## src/rtl/if_fetch_ctrl.sv

```systemverilog
// Instruction-fetch controller: owns the PC, reads instruction SRAM over req/ack, feeds fetch/decode register.
// Latency: ack at edge N -> inst_valid_out with that word from cycle N+1; zero-wait SRAM sustains one word/cycle.
// Backpressure: one-entry skid absorbs a word landing on a full, unconsumed output; req drops until it drains.
//
// Ports:
//   clk, rst                        clock, synchronous active-high reset
//   en, stall                       downstream consume = inst_valid_out & en & !stall
//   branch_taken, branch_target     single-cycle redirect, highest priority
//   inst_mem_req/addr_out/ack/data  SRAM read port; addr held stable while req high until ack
//   inst_valid_out, instruction_out, pc_out   fetched word and its fetch address + PC_STEP
module if_fetch_ctrl #(
    parameter int                       PC_DATA_WIDTH     = 20,
    parameter int                       INSTRUCTION_WIDTH = 32,
    parameter logic [PC_DATA_WIDTH-1:0] RESET_PC          = '0,
    parameter int                       PC_STEP           = 4
) (
    input  logic                         clk,
    input  logic                         rst,
    input  logic                         en,
    input  logic                         stall,
    input  logic                         branch_taken,
    input  logic [PC_DATA_WIDTH-1:0]     branch_target,
    output logic                         inst_mem_req,
    output logic [PC_DATA_WIDTH-1:0]     inst_mem_addr_out,
    input  logic                         inst_mem_ack,
    input  logic [INSTRUCTION_WIDTH-1:0] inst_mem_data_in,
    output logic                         inst_valid_out,
    output logic [INSTRUCTION_WIDTH-1:0] instruction_out,
    output logic [PC_DATA_WIDTH-1:0]     pc_out
);

    localparam logic [PC_DATA_WIDTH-1:0] STEP = PC_DATA_WIDTH'(PC_STEP);

    typedef enum logic [1:0] {
        FETCH = 2'd0,
        HOLD  = 2'd1,
        DRAIN = 2'd2
    } state_t;

    state_t                         state_q, state_d;
    logic [PC_DATA_WIDTH-1:0]       pc_q, pc_d;
    // Address of the read being drained after a redirect; must stay on the bus until its ack.
    logic [PC_DATA_WIDTH-1:0]       drain_addr_q, drain_addr_d;
    logic                           out_vld_q, out_vld_d;
    logic [INSTRUCTION_WIDTH-1:0]   out_inst_q, out_inst_d;
    logic [PC_DATA_WIDTH-1:0]       out_pc_q, out_pc_d;
    logic                           skid_vld_q, skid_vld_d;
    logic [INSTRUCTION_WIDTH-1:0]   skid_inst_q, skid_inst_d;
    logic [PC_DATA_WIDTH-1:0]       skid_pc_q, skid_pc_d;

    logic consume;
    logic ack_ok;
    logic [PC_DATA_WIDTH-1:0] pc_next;

    assign consume = out_vld_q & en & ~stall;
    // Ack only counts while a request is actually on the bus (never in HOLD or reset).
    assign ack_ok  = inst_mem_ack & inst_mem_req;
    assign pc_next = pc_q + STEP;

    assign inst_mem_req      = ~rst & (state_q != HOLD);
    assign inst_mem_addr_out = rst ? RESET_PC :
                               (state_q == DRAIN) ? drain_addr_q : pc_q;

    assign inst_valid_out  = out_vld_q;
    assign instruction_out = out_inst_q;
    assign pc_out          = out_pc_q;

    always_comb begin
        state_d      = state_q;
        pc_d         = pc_q;
        drain_addr_d = drain_addr_q;
        out_vld_d    = out_vld_q & ~consume;
        out_inst_d   = out_inst_q;
        out_pc_d     = out_pc_q;
        skid_vld_d   = skid_vld_q;
        skid_inst_d  = skid_inst_q;
        skid_pc_d    = skid_pc_q;

        if (branch_taken) begin
            // Redirect flushes both entries; any same-cycle consume already happened downstream.
            pc_d       = branch_target;
            out_vld_d  = 1'b0;
            skid_vld_d = 1'b0;
            unique case (state_q)
                FETCH: begin
                    if (!ack_ok) begin
                        state_d      = DRAIN;
                        drain_addr_d = pc_q;
                    end
                end
                HOLD:  state_d = FETCH;
                DRAIN: state_d = ack_ok ? FETCH : DRAIN;
                default: state_d = FETCH;
            endcase
        end else begin
            unique case (state_q)
                FETCH: begin
                    if (ack_ok) begin
                        pc_d = pc_next;
                        if (!out_vld_q || consume) begin
                            out_vld_d  = 1'b1;
                            out_inst_d = inst_mem_data_in;
                            out_pc_d   = pc_next;
                        end else begin
                            skid_vld_d  = 1'b1;
                            skid_inst_d = inst_mem_data_in;
                            skid_pc_d   = pc_next;
                            state_d     = HOLD;
                        end
                    end
                end
                HOLD: begin
                    if (consume) begin
                        out_vld_d  = skid_vld_q;
                        out_inst_d = skid_inst_q;
                        out_pc_d   = skid_pc_q;
                        skid_vld_d = 1'b0;
                        state_d    = FETCH;
                    end
                end
                DRAIN: begin
                    if (ack_ok) state_d = FETCH;
                end
                default: state_d = FETCH;
            endcase
        end
    end

    always_ff @(posedge clk) begin
        if (rst) begin
            state_q      <= FETCH;
            pc_q         <= RESET_PC;
            drain_addr_q <= RESET_PC;
            out_vld_q    <= 1'b0;
            out_inst_q   <= '0;
            out_pc_q     <= '0;
            skid_vld_q   <= 1'b0;
            skid_inst_q  <= '0;
            skid_pc_q    <= '0;
        end else begin
            state_q      <= state_d;
            pc_q         <= pc_d;
            drain_addr_q <= drain_addr_d;
            out_vld_q    <= out_vld_d;
            out_inst_q   <= out_inst_d;
            out_pc_q     <= out_pc_d;
            skid_vld_q   <= skid_vld_d;
            skid_inst_q  <= skid_inst_d;
            skid_pc_q    <= skid_pc_d;
        end
    end

endmodule

```

## config.mk

```make
export PLATFORM = asap7
export DESIGN_NAME = if_fetch_ctrl
export DESIGN_NICKNAME = d
export VERILOG_FILES = /design/src/rtl/if_fetch_ctrl.sv
export SDC_FILE = /design/constraint.sdc
export NUM_CORES = 1
export LEC_CHECK = 0
export BUFFER_PORTS_ARGS = -buffer_cell BUFx2_ASAP7_75t_R
export CAP_MARGIN = 0
export CORE_ASPECT_RATIO = 1.75
export CORE_MARGIN = 1.2
export CORE_UTILIZATION = 45
export CORNER = TC
export CTS_BUF_LIST = BUFx4_ASAP7_75t_R BUFx8_ASAP7_75t_R
export CTS_CLUSTER_SIZE = 24
export DETAILED_ROUTE_END_ITERATION = 8
export GPL_TIMING_DRIVEN = 0
export PLACE_DENSITY = 0.66
export RECOVER_POWER = 100
export SETUP_SLACK_MARGIN = 30.0
export SLEW_MARGIN = 20
export SYNTH_ARGS = -nofsm -noshare
export SYNTH_HDL_FRONTEND = slang
export SYNTH_SLANG_ARGS = --single-unit
```

## constraint.sdc

```tcl
# times in ps, capacitances in fF
create_clock -name clk -period 570 [get_ports clk]
set_input_delay 28.5 -clock clk [delete_from_list [all_inputs] [get_ports clk]]
set_output_delay 28.5 -clock clk [all_outputs]
set_load 5 [all_outputs]
```

Yosys cells after proc, flatten, opt, wreduce, memory -nomap -nowiden. Cells that the tools add are included.

Flip-flop bits (word level): 148. Input port bits: 58. Output and inout port bits: 74. Logic and storage cells: 76.

Add/sub/neg operators: 1. Equality and inequality tests: 12. Multiplexer cells: 30. Bitwise logic cells: 11. Reduce and logical (&&, ||, !) cells: 13.

Operators with widths (number): $mux W20 (8); $mux W32 (3); $pmux W32 S2 (1); $pmux W20 S2 (1); $add A20 B3 Y20 const B (1); $ne A3 B3 Y1 const B (5); $mux W2 (7); $reduce_and A5 Y1 (2); $ne A2 B2 Y1 const B (4); $reduce_and A4 Y1 (2); $mux W1 (6); $not A1 Y1 (6); $pmux W2 S3 (1); $reduce_bool A2 Y1 (3); $and A1 B1 Y1 (5); $pmux W1 S2 (2); $pmux W2 S2 (1); $reduce_and A3 Y1 (1); $eq A2 B1 Y1 const B (1); $eq A2 B2 Y1 const B (1); $logic_not A2 Y1 (1); $ne A2 B1 Y1 const B (1); $reduce_and A2 Y1 (1); $reduce_or A2 Y1 (1); other kinds (2) (2).

Depth between registers and ports, before layout. Gate-level depths: netlist (run 1).

Depth after elaboration: 7. Depth in mapped cells: 8. Mapped depth without buffers: 5.

Least setup slack after synthesis (run 1). OpenSTA, ideal clock, no wires.

Path kind: register to register. Start: register out_vld_q (netlist: inst_valid_out). End: register out_pc_q[0] (netlist: pc_out[0]). Setup time: 20.2 ps. Data arrival time: 262.2 ps. Required time: 549.8 ps. Slack: 287.6 ps. Stages on the path, launching flop included: 8. Path buffers: 2. Period minus slack after synthesis: 282.4 ps. Cells stage by stage: DFFHQNx1 -> INVx1 -> AND3x1 -> OA211x2 -> BUFx3 -> NAND2x2 -> BUFx2 -> OA211x2.

Word-level cells in the longest chain between the ends: 5. Elaborated cells between the ends (all ways): 7. Those cells by class: eq/ne: 2; bitwise: 2; reduce/logical: 3.

Ends and longest elaborated chain: from (decl) (line 44) `logic out_vld_q, out_vld_d;`; from (signal assigned) (line 144) `out_vld_q <= out_vld_d;`; $and A1 B1 Y1 (2 in series) (line 55) `assign consume = out_vld_q & en & ~stall;`; $logic_or A1 B1 Y1 (line 100) `if (!out_vld_q || consume) begin`; $ne A2 B2 Y1 (no line); $reduce_and A5 Y1 (no line) (*); to (signal assigned) (line 146) `out_pc_q <= out_pc_d;`; to (decl) (line 46) `logic [PC_DATA_WIDTH-1:0] out_pc_q, out_pc_d;`.

Mark *: on every way between the ends. The rest lies on a longest branch, timed or not. A chain may end at the register's enable or synchronous reset.

Final worst setup path (run 1).
Start: register state_q[1]. End: output inst_mem_addr_out[4].

Word-level cells in the longest chain between the ends: 3.

Ends and longest elaborated chain: from (decl) (line 40) `state_t state_q, state_d;`; from (signal assigned) (line 141) `state_q <= state_d;`; $eq A2 B2 Y1 (line 62) `(state_q == DRAIN) ? drain_addr_q : pc_q;`; $mux W20 (line 62); $mux W20 (line 61) `assign inst_mem_addr_out = rst ? RESET_PC :`; to (decl) (line 24) `output logic [PC_DATA_WIDTH-1:0] inst_mem_addr_out,`.

Every way passes these cells.

==> results of run 1 <==
-- layer usage --
layer  up-vias  GRT usage  share of wire
M5           0     0.0282          0.026
M2        4757      0.208           0.34
M6           0          0              0
M3         440      0.248           0.56
M4          73     0.0295          0.072
M1        3433          -              -
M7           -          0              0
-- cell usage after synthesis, drive strengths merged, types with 4 or more instances --
| cell type | count | area share |
|---|---|---|
| AO32 | 4 | 0.0042 |
| DFFHQN | 148 | 0.39 |
| OR3 | 61 | 0.048 |
| OR2 | 7 | 0.0055 |
| NAND2 | 143 | 0.11 |
| AOI211 | 36 | 0.057 |
| OR4 | 7 | 0.0065 |
| INV | 87 | 0.035 |
| AND4 | 35 | 0.032 |
| AND3 | 10 | 0.0079 |
| BUF | 78 | 0.055 |
| AND2 | 14 | 0.011 |
| OA211 | 114 | 0.12 |
| NOR2 | 14 | 0.011 |
| AOI221 | 11 | 0.020 |
| AO21 | 26 | 0.021 |
| OA21 | 17 | 0.016 |
| OAI21 | 6 | 0.0063 |
| XNOR2 | 14 | 0.021 |
-- worst max-delay path: cells and delay by family, from the launching register on --
family | cells | cell delay (ps)
simple gates | 2 | 50
compound gates | 1 | 38
buf+inv | 4 | 154
flops | 1 | 52
-- kinds of logic (layout without fill, tap and decap cells) --
group,Yosys count,count (layout),synth area share
flip-flops,148,148,0.391
buffers and inverters,165,421,0.0900
AND/OR/NAND/NOR,297,297,0.245
XOR/XNOR,15,15,0.0223
AO/OA/AOI/OAI,220,220,0.252
-- flip-flops by register name, indices dropped and copies added, names as in the netlist --
register / cells
pc_q: 20
inst_valid_out: 1
drain_addr_q: 20
skid_pc_q: 20
instruction_out: 32
skid_vld_q: 1
skid_inst_q: 32
pc_out: 20
state_q: 2
-- cell type report --
| type | count | area share |
|---|---|---|
| multi-input combinational | 532 | 0.423 |
| sequential | 148 | 0.320 |
| timing repair buffer | 227 | 0.123 |
| buffer | 78 | 0.0428 |
| tap | 152 | 0.0328 |
| inverter | 87 | 0.0283 |
| clock buffer | 23 | 0.0282 |
| clock inverter | 6 | 0.00259 |
-- where the power goes --
part	leakage (nW)	switching [mW]	internal (mW)	total [mW]
clock network	5.44	0.111	0.129	0.240
logic	79.9	0.0733	0.0587	0.132
registers	32.9	0.0112	0.326	0.338
-- worst max-delay path by stage --
stage                                          from                      to  slack [ps]  cells past startpoint
after floorplan           inst_valid_out$_SDFF_PP0_  pc_out[0]$_SDFFE_PP0P_         288                      7
after global placement      state_q[1]$_SDFFE_PP0P_    inst_mem_addr_out[5]         251                      7
after detailed placement    state_q[1]$_SDFFE_PP0P_    inst_mem_addr_out[8]         251                      7
after CTS                   state_q[1]$_SDFFE_PP0P_    inst_mem_addr_out[5]         162                      7
after global routing        state_q[1]$_SDFFE_PP0P_    inst_mem_addr_out[0]         148                      7
final                       state_q[1]$_SDFFE_PP0P_    inst_mem_addr_out[4]         162                      7
-- metrics by stage --
stage                     std cells  worst slack (ps)  hold slack (ps)  utilization  power [mW]
after floorplan                 845               288             35.8            -       0.436
after global placement         1128               251             56.6        0.515       0.469
after detailed placement       1128               251             57.3        0.515       0.469
after CTS                      1250               162            0.592        0.560       0.712
after global routing           1253               148            -2.53        0.559       0.727
final                          1253               162             1.62        0.559       0.710
-- timing repair --
item                                   4_1_cts  5_1_grt
endpoints found under the hold margin       75        3
gates resized for setup                      0        0
hold buffers                                93        3
==> run_results.csv, run 1 <==
group,metric,value,unit
sta,finClkSkew,4.94,ps
sta,hold_violations,0,
final_layout,multiInputGateArea,57.1,sq um
placement,place.gp.congestion,0.581,
drt,wl_m3,1610,um
final_layout,final_common_cell,"BUFx2",
drt,firstDrtPassIters,3,
synth,synthCells,845,
cts,post-cts-setup-buffers,0,
drt,drt-wirelength-per-cell,2.29,um
setup_path,critPathLaunchType,"flop",
placement,placed_cell_area,124,sq um
setup_path,critPathMostFrequentCell,"BUFx2",
final_layout,final_cell_mix,"BUFx2, DFFHQNx1, NAND2x1, OA211x2, INVx1",
setup_path,slowest_stage,"DFFHQNx1",
global_routing,grt_pass1_wl,4390,um
floorplan,io-pin-count,132,
final_layout,fin_area,135,sq um
setup_path,cp-end-kind,"output port",
setup_path,cp.required,542,ps
pwr,power.static_leakage,118,nW
synth,ys_seq_area_frac,0.391,
synth,netlist_area,110,sq um
final_layout,seq_area,43.2,sq um
setup_path,r2r-start,"state_q[0]$_SDFFE_PP0P_",
sta,slew_headroom,0.690,
drt,drt_iter0_markers,201,
floorplan,fp.dieH,23.1,um
cts,numClockSinks,148,
setup_path,reg2reg_to,"pc_out[0]$_SDFFE_PP0P_",
synth,syn-num-nets,903,
worst_hold_path,min_path_type,"input port to flop",
job,drv_cap,0,
setup_path,critical_path_arrival,380,ps
drt,ant_nets,0,
final_layout,area_delta_synth_final,22.4,%
drt,dr_total_vias,8703,
sta,setup_violations,0,
global_routing,grt_usage,0.107,
floorplan,die_w,14.2,um
setup_path,cp_max_fo,10,
floorplan,initial_core_util,0.457,
setup_path,r2r_cells,8,
global_routing,grt_pass1_vias,8304,
cts,cts_buffers,17,
placement,io_buffers,131,
worst_hold_path,hold_end,"skid_vld_q$_SDFFE_PP0P_",
cts,clk_pin_slew_worst_paths,16,ps
placement,dp_hpwl,2170,um
drt,dr_wl_m4,206,um
synth,yosysWarnings,1,
synth,ys_types,32,
floorplan,die_area,329,sq um
synth,syn_area_per_cell,0.131,sq um
synth,async_reset_ff_frac,0,
setup_path,worst_path_largest_cell_delay,52,ps
cts,insertion_delay,81,ps
sta,rsz0062_at_grt,"no",
global_routing,overflow,0,
pwr,p_per_area,5260,nW/um^2
worst_hold_path,min_from,"en",
sta,max_freq,2450,MHz
setup_path,path_cells,"BUFx2 > INVx1 > AND2x2 > BUFx2 > NAND2x1 > OA211x2 > BUFx2",
pwr,ir_drop,2.05,mV
sta,slew_viol_final,0,
cts,root_buffer,"BUFx4",
sta,max_slew.worst_pin.slew,99.1,ps
synth,ys_ff_latch,148,
drt,wirelength,2870,um
final_layout,layout-drive-gt1-share,0.452,
floorplan,core-area,242,sq um
worst_hold_path,min_path_cells,4,
final_layout,fill_cells,1371,
global_routing,grt_max_degree,17,
drt,drc_errors,0,
drt,m2Wirelength,975,um
sta,timing.final.crit_period,408,ps
drt,via_per_inst,6.95,
floorplan,rows,76,
outcome,status,"finished clean",
final_layout,antenna_cells,0,
setup_path,r2r_slack,217,ps
final_layout,fin_nets,1149,
cts,cts_max_level,4,
sta,period_share,0.717,
sta,fin_tns_setup,0,ps
setup_path,crit_type,"flop to output port",
synth,ys.flop_type,"DFFHQNx1",
cts,cts_tree,"done",
cts,cts_buffer_depth,2,
Note: power is estimated with default switching activity, not from simulation.
==> run 2, diff against run 1 <==
Settings changed: ABC_AREA set to 1, PLACE_DENSITY 0.66 to 0.68.
Clock period 570 ps to 373 ps, I/O delays scaled along.
==> run_results.csv, run 2 <==
group,metric,value,unit
final_layout,area_delta_synth_final,25.5,%
pwr,clockPowerShare,0.335,
drt,ant_nets,0,
setup_path,path_cells,"BUFx2 > AND4x1 > BUFx2 > INVx1 > NOR2x1 > INVx4 > BUFx2 > AOI21x1 > OA21x2 > BUFx2",
sta,holdWs,7.02,ps
setup_path,critPathMostFrequentCell,"BUFx2",
drt,via_per_inst,6.22,
final_layout,fin_nets,1249,
global_routing,grt_pass1_wl,4160,um
setup_path,worst_path_largest_cell_delay,60,ps
synth,synthTopCellsByArea,"DFFHQNx1, AOI21x1, NAND2x1, OA21x2, AO21x1",
setup_path,cp.required,441,ps
drt,drt-wirelength-per-cell,1.91,um
outcome,status,"finished clean",
cts,cts_tree,"done",
synth,yosys.area.top_type_share,0.380,
final_layout,antenna_cells,0,
final_layout,seq_area,43.2,sq um
synth,synth_most_common_cell,"DFFHQNx1",
placement,dp_hpwl,2030,um
sta,timing.final.crit_period,348,ps
synth,synth_comb_area_leader,"compound AO/OA/AOI/OAI gates",
pwr,p_seq_frac,0.464,
setup_path,critical_path_arrival,416,ps
synth,synth_xor_area_frac,0.0127,
drt,wirelength,2600,um
setup_path,r2r_slack,25,ps
pwr,ir_drop,2.91,mV
placement,placed_cell_area,128,sq um
synth,ys_seq_area_frac,0.380,
global_routing,grt_usage,0.0966,
placement,io_buffers,129,
setup_path,cp-end-kind,"flop",
final_layout,finalNonFillerCells,1357,
sta,slew_viol_final,0,
final_layout,multiInputGateArea,58.6,sq um
synth,yosysWarnings,1,
final_layout,final_common_cell,"BUFx2",
global_routing,grt_pass1_vias,8467,
sta,max_freq,2880,MHz
sta,period_share,0.932,
drt,drt_iter0_markers,67,
synth,netlist_area,114,sq um
sta,finClkSkew,4.65,ps
synth,synthAdderAreaFrac,0,
synth,ys_ff_latch,148,
sta,fin_tns_setup,0,ps
cts,root_buffer,"BUFx4",
setup_path,slowest_stage,"DFFHQNx2",
pwr,p_per_area,7780,nW/um^2
drt,drc_errors,0,
setup_path,crit_family,"buffers and inverters",
cts,cts_buffer_depth,2,
floorplan,core-area,248,sq um
global_routing,overflow,0,
pwr,power.static_leakage,130,nW
floorplan,initial_core_util,0.458,
worst_hold_path,min_path_cells,6,
setup_path,cp.depth,10,
cts,numClockSinks,148,
synth,synth.largest_area_cell,"DFFHQNx1",
setup_path,cp_max_fo,10,
pwr,p_sw,306,uW
final_layout,fin_area,143,sq um
synth,yosys.area_share.simple,0.158,
setup_path,critPathLaunchType,"flop",
pwr,switching_share,0.276,
pwr,share_comb_of_total_power,0.201,
final_layout,final_cell_mix,"BUFx2, DFFHQNx1, AOI21x1, NAND2x1, INVx1",
synth,ys.flop_type,"DFFHQNx1",
cts,cts_buffers,17,
floorplan,io-pin-count,132,
placement,dp.cells,1169,
setup_path,crit_type,"flop to flop",
synth,synth_common_cells,"DFFHQNx1, AOI21x1, NAND2x1",
cts,insertion_delay,81,ps
sta,rsz0062_at_grt,"no",
sta,max_slew.worst_pin.slew,77.8,ps
sta,hold_violations,0,
sta,setup_violations,0,
worst_hold_path,min_path_type,"input port to flop",
synth,syn-num-nets,944,
setup_path,r2r_cells,10,
synth,synth_compound_area_frac,0.348,
final_layout,fill_cells,1440,
cts,clk_pin_slew_worst_paths,17,ps
synth,synthCells,886,
drt,firstDrtPassIters,4,
drt,dr_total_vias,8446,
sta,slew_headroom,0.757,
final_layout,layout-drive-gt1-share,0.453,
job,drv_cap,0,
placement,place.gp.congestion,0.555,
synth,syn_area_per_cell,0.128,sq um
floorplan,die_w,14.4,um
setup_path,cp_num_buf_inv,6,
floorplan,rows,77,
pwr,p_int,803,uW
floorplan,die_area,337,sq um
synth,ys_types,32,
cts,cts_max_level,4,
floorplan,fp.dieH,23.4,um
synth,async_reset_ff_frac,0,
global_routing,grt_max_degree,17,
==> run 2: routing by layer <==
layer / vias up / track usage / wire length [um]
M1: 3541 / - / -
M2: 4505 / 0.175 / 868
M3: 319 / 0.230 / 1500
M4: 81 / 0.0259 / 140
M5: 0 / 0.0321 / 88
M6: 0 / 0 / 0
M7: - / 0 / 0
==> run 2: cells by family after synthesis <==
kind of cell,Yosys count
flip-flops,148
AND/OR/NAND/NOR,187
XOR/XNOR,9
buffers and inverters,181
AO/OA/AOI/OAI,361
==> run 2: layout make-up <==
| type | instances | area share |
|---|---|---|
| plain buffers | 69 | 0.0414 |
| clock buffers | 26 | 0.0278 |
| clock inverters | 5 | 0.00225 |
| inverters | 112 | 0.0352 |
| multi-input cells | 557 | 0.411 |
| flip-flops and latches | 148 | 0.303 |
| well taps | 154 | 0.0315 |
| repair buffers | 286 | 0.147 |
==> run 2: path summary, 6_finish.rpt <==
kind,to,startpoint
worst max-delay path,skid_inst_q[23]$_SDFFE_PP0P_,state_q[0]$_SDFFE_PP0P_
worst min-delay path,state_q[1]$_SDFFE_PP0P_,inst_mem_ack
worst max register to register,skid_inst_q[23]$_SDFFE_PP0P_,state_q[0]$_SDFFE_PP0P_
worst min register to register,instruction_out[17]$_SDFFE_PP0P_,instruction_out[17]$_SDFFE_PP0P_
==> run 2: worst min-delay path: stages <==
cell     delay, ps
BUFx2           16
INVx1           14
NOR2x1          15
AOI21x1         11
NAND3x1         18
AOI21x1         11
==> run 2: power by group through the flow <==
stage	Clock [mW]	Combinational [mW]	Sequential, mW
6_report	0.372	0.223	0.514
5_1_grt	0.392	0.234	0.515
4_1_cts	0.378	0.225	0.515
3_5_place_dp	0	0.200	0.530
3_3_place_gp	0	0.199	0.530
2_1_floorplan	0	0.155	0.529
==> run 2: through the flow <==
step	setup slack, ps	power (mW)	utilization
6_report	25.3	1.11	0.575
5_1_grt	16.4	1.14	0.575
2_1_floorplan	99.6	0.684	-
3_5_place_dp	69.1	0.730	0.514
4_1_cts	33.4	1.12	0.578
3_3_place_gp	69.2	0.729	0.514
==> run 2: repair_timing <==
item                                    in CTS  in global routing
endpoints found under the setup margin      20                 20
hold endpoints to repair                    90                  0
setup buffers                                2                  0
cloned                                       0                  2
hold buffers                               153                  0
pin swaps                                    0                  1
resized for setup                            7                 14
==> run 3, diff against run 2 <==
--- a/config.mk
+++ b/config.mk
@@ -20,4 +20,5 @@
 export RECOVER_POWER = 100
 export SETUP_SLACK_MARGIN = 30.0
+export SKIP_CTS_REPAIR_TIMING = 1
 export SLEW_MARGIN = 20
 export SYNTH_ARGS = -nofsm -noshare
==> constraint.sdc (replaced) <==
# times in ps, capacitances in fF
create_clock -name clk -period 373 [get_ports clk]
set_input_delay 18.65 -clock clk [delete_from_list [all_inputs] [get_ports clk]]
set_output_delay 18.65 -clock clk [all_outputs]
set_load 2 [all_outputs]
==> run_results.csv, run 3 (synthesized netlist as in run 2, its figures left out) <==
group,metric,value,unit
final_layout,fin_util,0.576,
sta,setup_violations,0,
floorplan,fp.dieH,23.4,um
sta,max_slew.worst_pin.slew,78.0,ps
sta,max_freq,2900,MHz
placement,placed_cell_area,128,sq um
placement,place.gp.congestion,0.555,
global_routing,grt_pass1_vias,7673,
final_layout,fill_cells,1447,
sta,period_share,0.924,
pwr,power.static_leakage,131,nW
final_layout,fin_area,143,sq um
drt,wirelength,2600,um
drt,firstDrtPassIters,4,
drt,via_per_inst,6.24,
final_layout,antenna_cells,0,
cts,cts_buffer_depth,2,
floorplan,initial_core_util,0.458,
setup_path,critical_path_arrival,416,ps
setup_path,cp.required,444,ps
drt,drt_iter0_markers,124,
final_layout,layout-drive-gt1-share,0.453,
sta,slew_viol_final,0,
worst_hold_path,min_path_type,"input port to flop",
global_routing,grt_pass1_wl,3950,um
drt,wl_m3,1490,um
sta,finClkSkew,5.21,ps
drt,ant_nets,0,
floorplan,io-pin-count,132,
drt,drt-wirelength-per-cell,1.92,um
setup_path,r2r_cells,10,
worst_hold_path,min_from,"inst_mem_ack",
setup_path,r2r-start,"state_q[0]$_SDFFE_PP0P_",
pwr,p_per_area,7650,nW/um^2
cts,clk_pin_slew_worst_paths,17,ps
setup_path,cp-endpoint,"skid_inst_q[31]$_SDFFE_PP0P_",
sta,hold_violations,0,
final_layout,fin_nets,1250,
setup_path,cp_max_fo,10,
global_routing,grt_max_degree,17,
sta,holdWs,6.55,ps
setup_path,critPathLaunchType,"flop",
setup_path,reg2reg_to,"skid_inst_q[31]$_SDFFE_PP0P_",
final_layout,final_common_cell,"BUFx2",
pwr,ir_drop,2.93,mV
final_layout,final_cell_mix,"BUFx2, DFFHQNx1, AOI21x1, NAND2x1, INVx1",
global_routing,overflow,0,
job,drv_cap,0,
drt,m2Wirelength,862,um
floorplan,die_area,337,sq um
final_layout,area_delta_synth_final,25.8,%
floorplan,rows,77,
cts,cts_max_level,4,
sta,slew_headroom,0.756,
sta,timing.final.crit_period,345,ps
outcome,status,"finished clean",
drt,drc_errors,0,
cts,root_buffer,"BUFx4",
setup_path,r2r_slack,28,ps
final_layout,seq_area,43.2,sq um
placement,io_buffers,129,
sta,rsz0062_at_grt,"no",
pwr,finalPower,1.09,mW
sta,fin_tns_setup,0,ps
drt,dr_wl_m4,154,um
cts,cts_tree,"done",
setup_path,cp-end-kind,"flop",
final_layout,multiInputGateArea,58.6,sq um
floorplan,die_w,14.4,um
setup_path,crit_start,"state_q[0]$_SDFFE_PP0P_",
placement,dp_hpwl,2030,um
floorplan,core-area,248,sq um
cts,cts_buffers,17,
global_routing,grt_usage,0.0932,
drt,dr_total_vias,8469,
setup_path,crit_type,"flop to flop",
cts,numClockSinks,148,
cts,insertion_delay,81,ps
## run 3: through the flow
stage | setup WS, ps | instances
2_1_floorplan | 100 | 886
4_1_cts | -4.40 | 1200
6_report | 28.3 | 1358
5_1_grt | 16.3 | 1358
3_5_place_dp | 69.1 | 1169
3_3_place_gp | 69.2 | 1169
## run 3: worst min path at each step
stage                                          to  cells past startpoint
after floorplan              pc_q[2]$_SDFFE_PP0P_                      2
after global placement       pc_q[2]$_SDFFE_PP0P_                      3
after detailed placement     pc_q[2]$_SDFFE_PP0P_                      3
after CTS                    pc_q[0]$_SDFFE_PP0P_                      2
after global routing      state_q[1]$_SDFFE_PP0P_                      6
final                     state_q[1]$_SDFFE_PP0P_                      6
## run 3: worst max-delay path, stage by stage, from the launching register on
cell      delay (ps)
DFFHQNx2          66
BUFx2             30
AND4x1            31
BUFx2             30
INVx2             10
NOR2x1            38
INVx4             27
BUFx2             41
AOI21x1           17
OA21x2            24
BUFx2             17
## run 3: routing by layer
layer	GRT usage	share of wire	vias up
M5	0.0381	0.035	0
M3	0.214	0.57	337
M7	0	0	-
M2	0.169	0.33	4507
M1	-	-	3543
M4	0.0293	0.059	82
M6	0	0	0
## run 3: layout make-up
| cell class | count | area share |
|---|---|---|
| plain buffers | 69 | 0.0446 |
| multi-input cells | 557 | 0.410 |
| well taps | 154 | 0.0314 |
| clock buffers | 26 | 0.0277 |
| inverters | 112 | 0.0350 |
| repair buffers | 287 | 0.147 |
| clock inverters | 5 | 0.00224 |
| flip-flops and latches | 148 | 0.302 |
## run 3: where the power goes
group | leakage (nW) | total [mW] | switching [mW] | internal (mW)
Sequential | 32.9 | 0.514 | 0.0157 | 0.499
Clock | 5.56 | 0.372 | 0.169 | 0.204
Combinational | 92.8 | 0.207 | 0.106 | 0.101
Total | 131 | 1.09 | 0.290 | 0.803
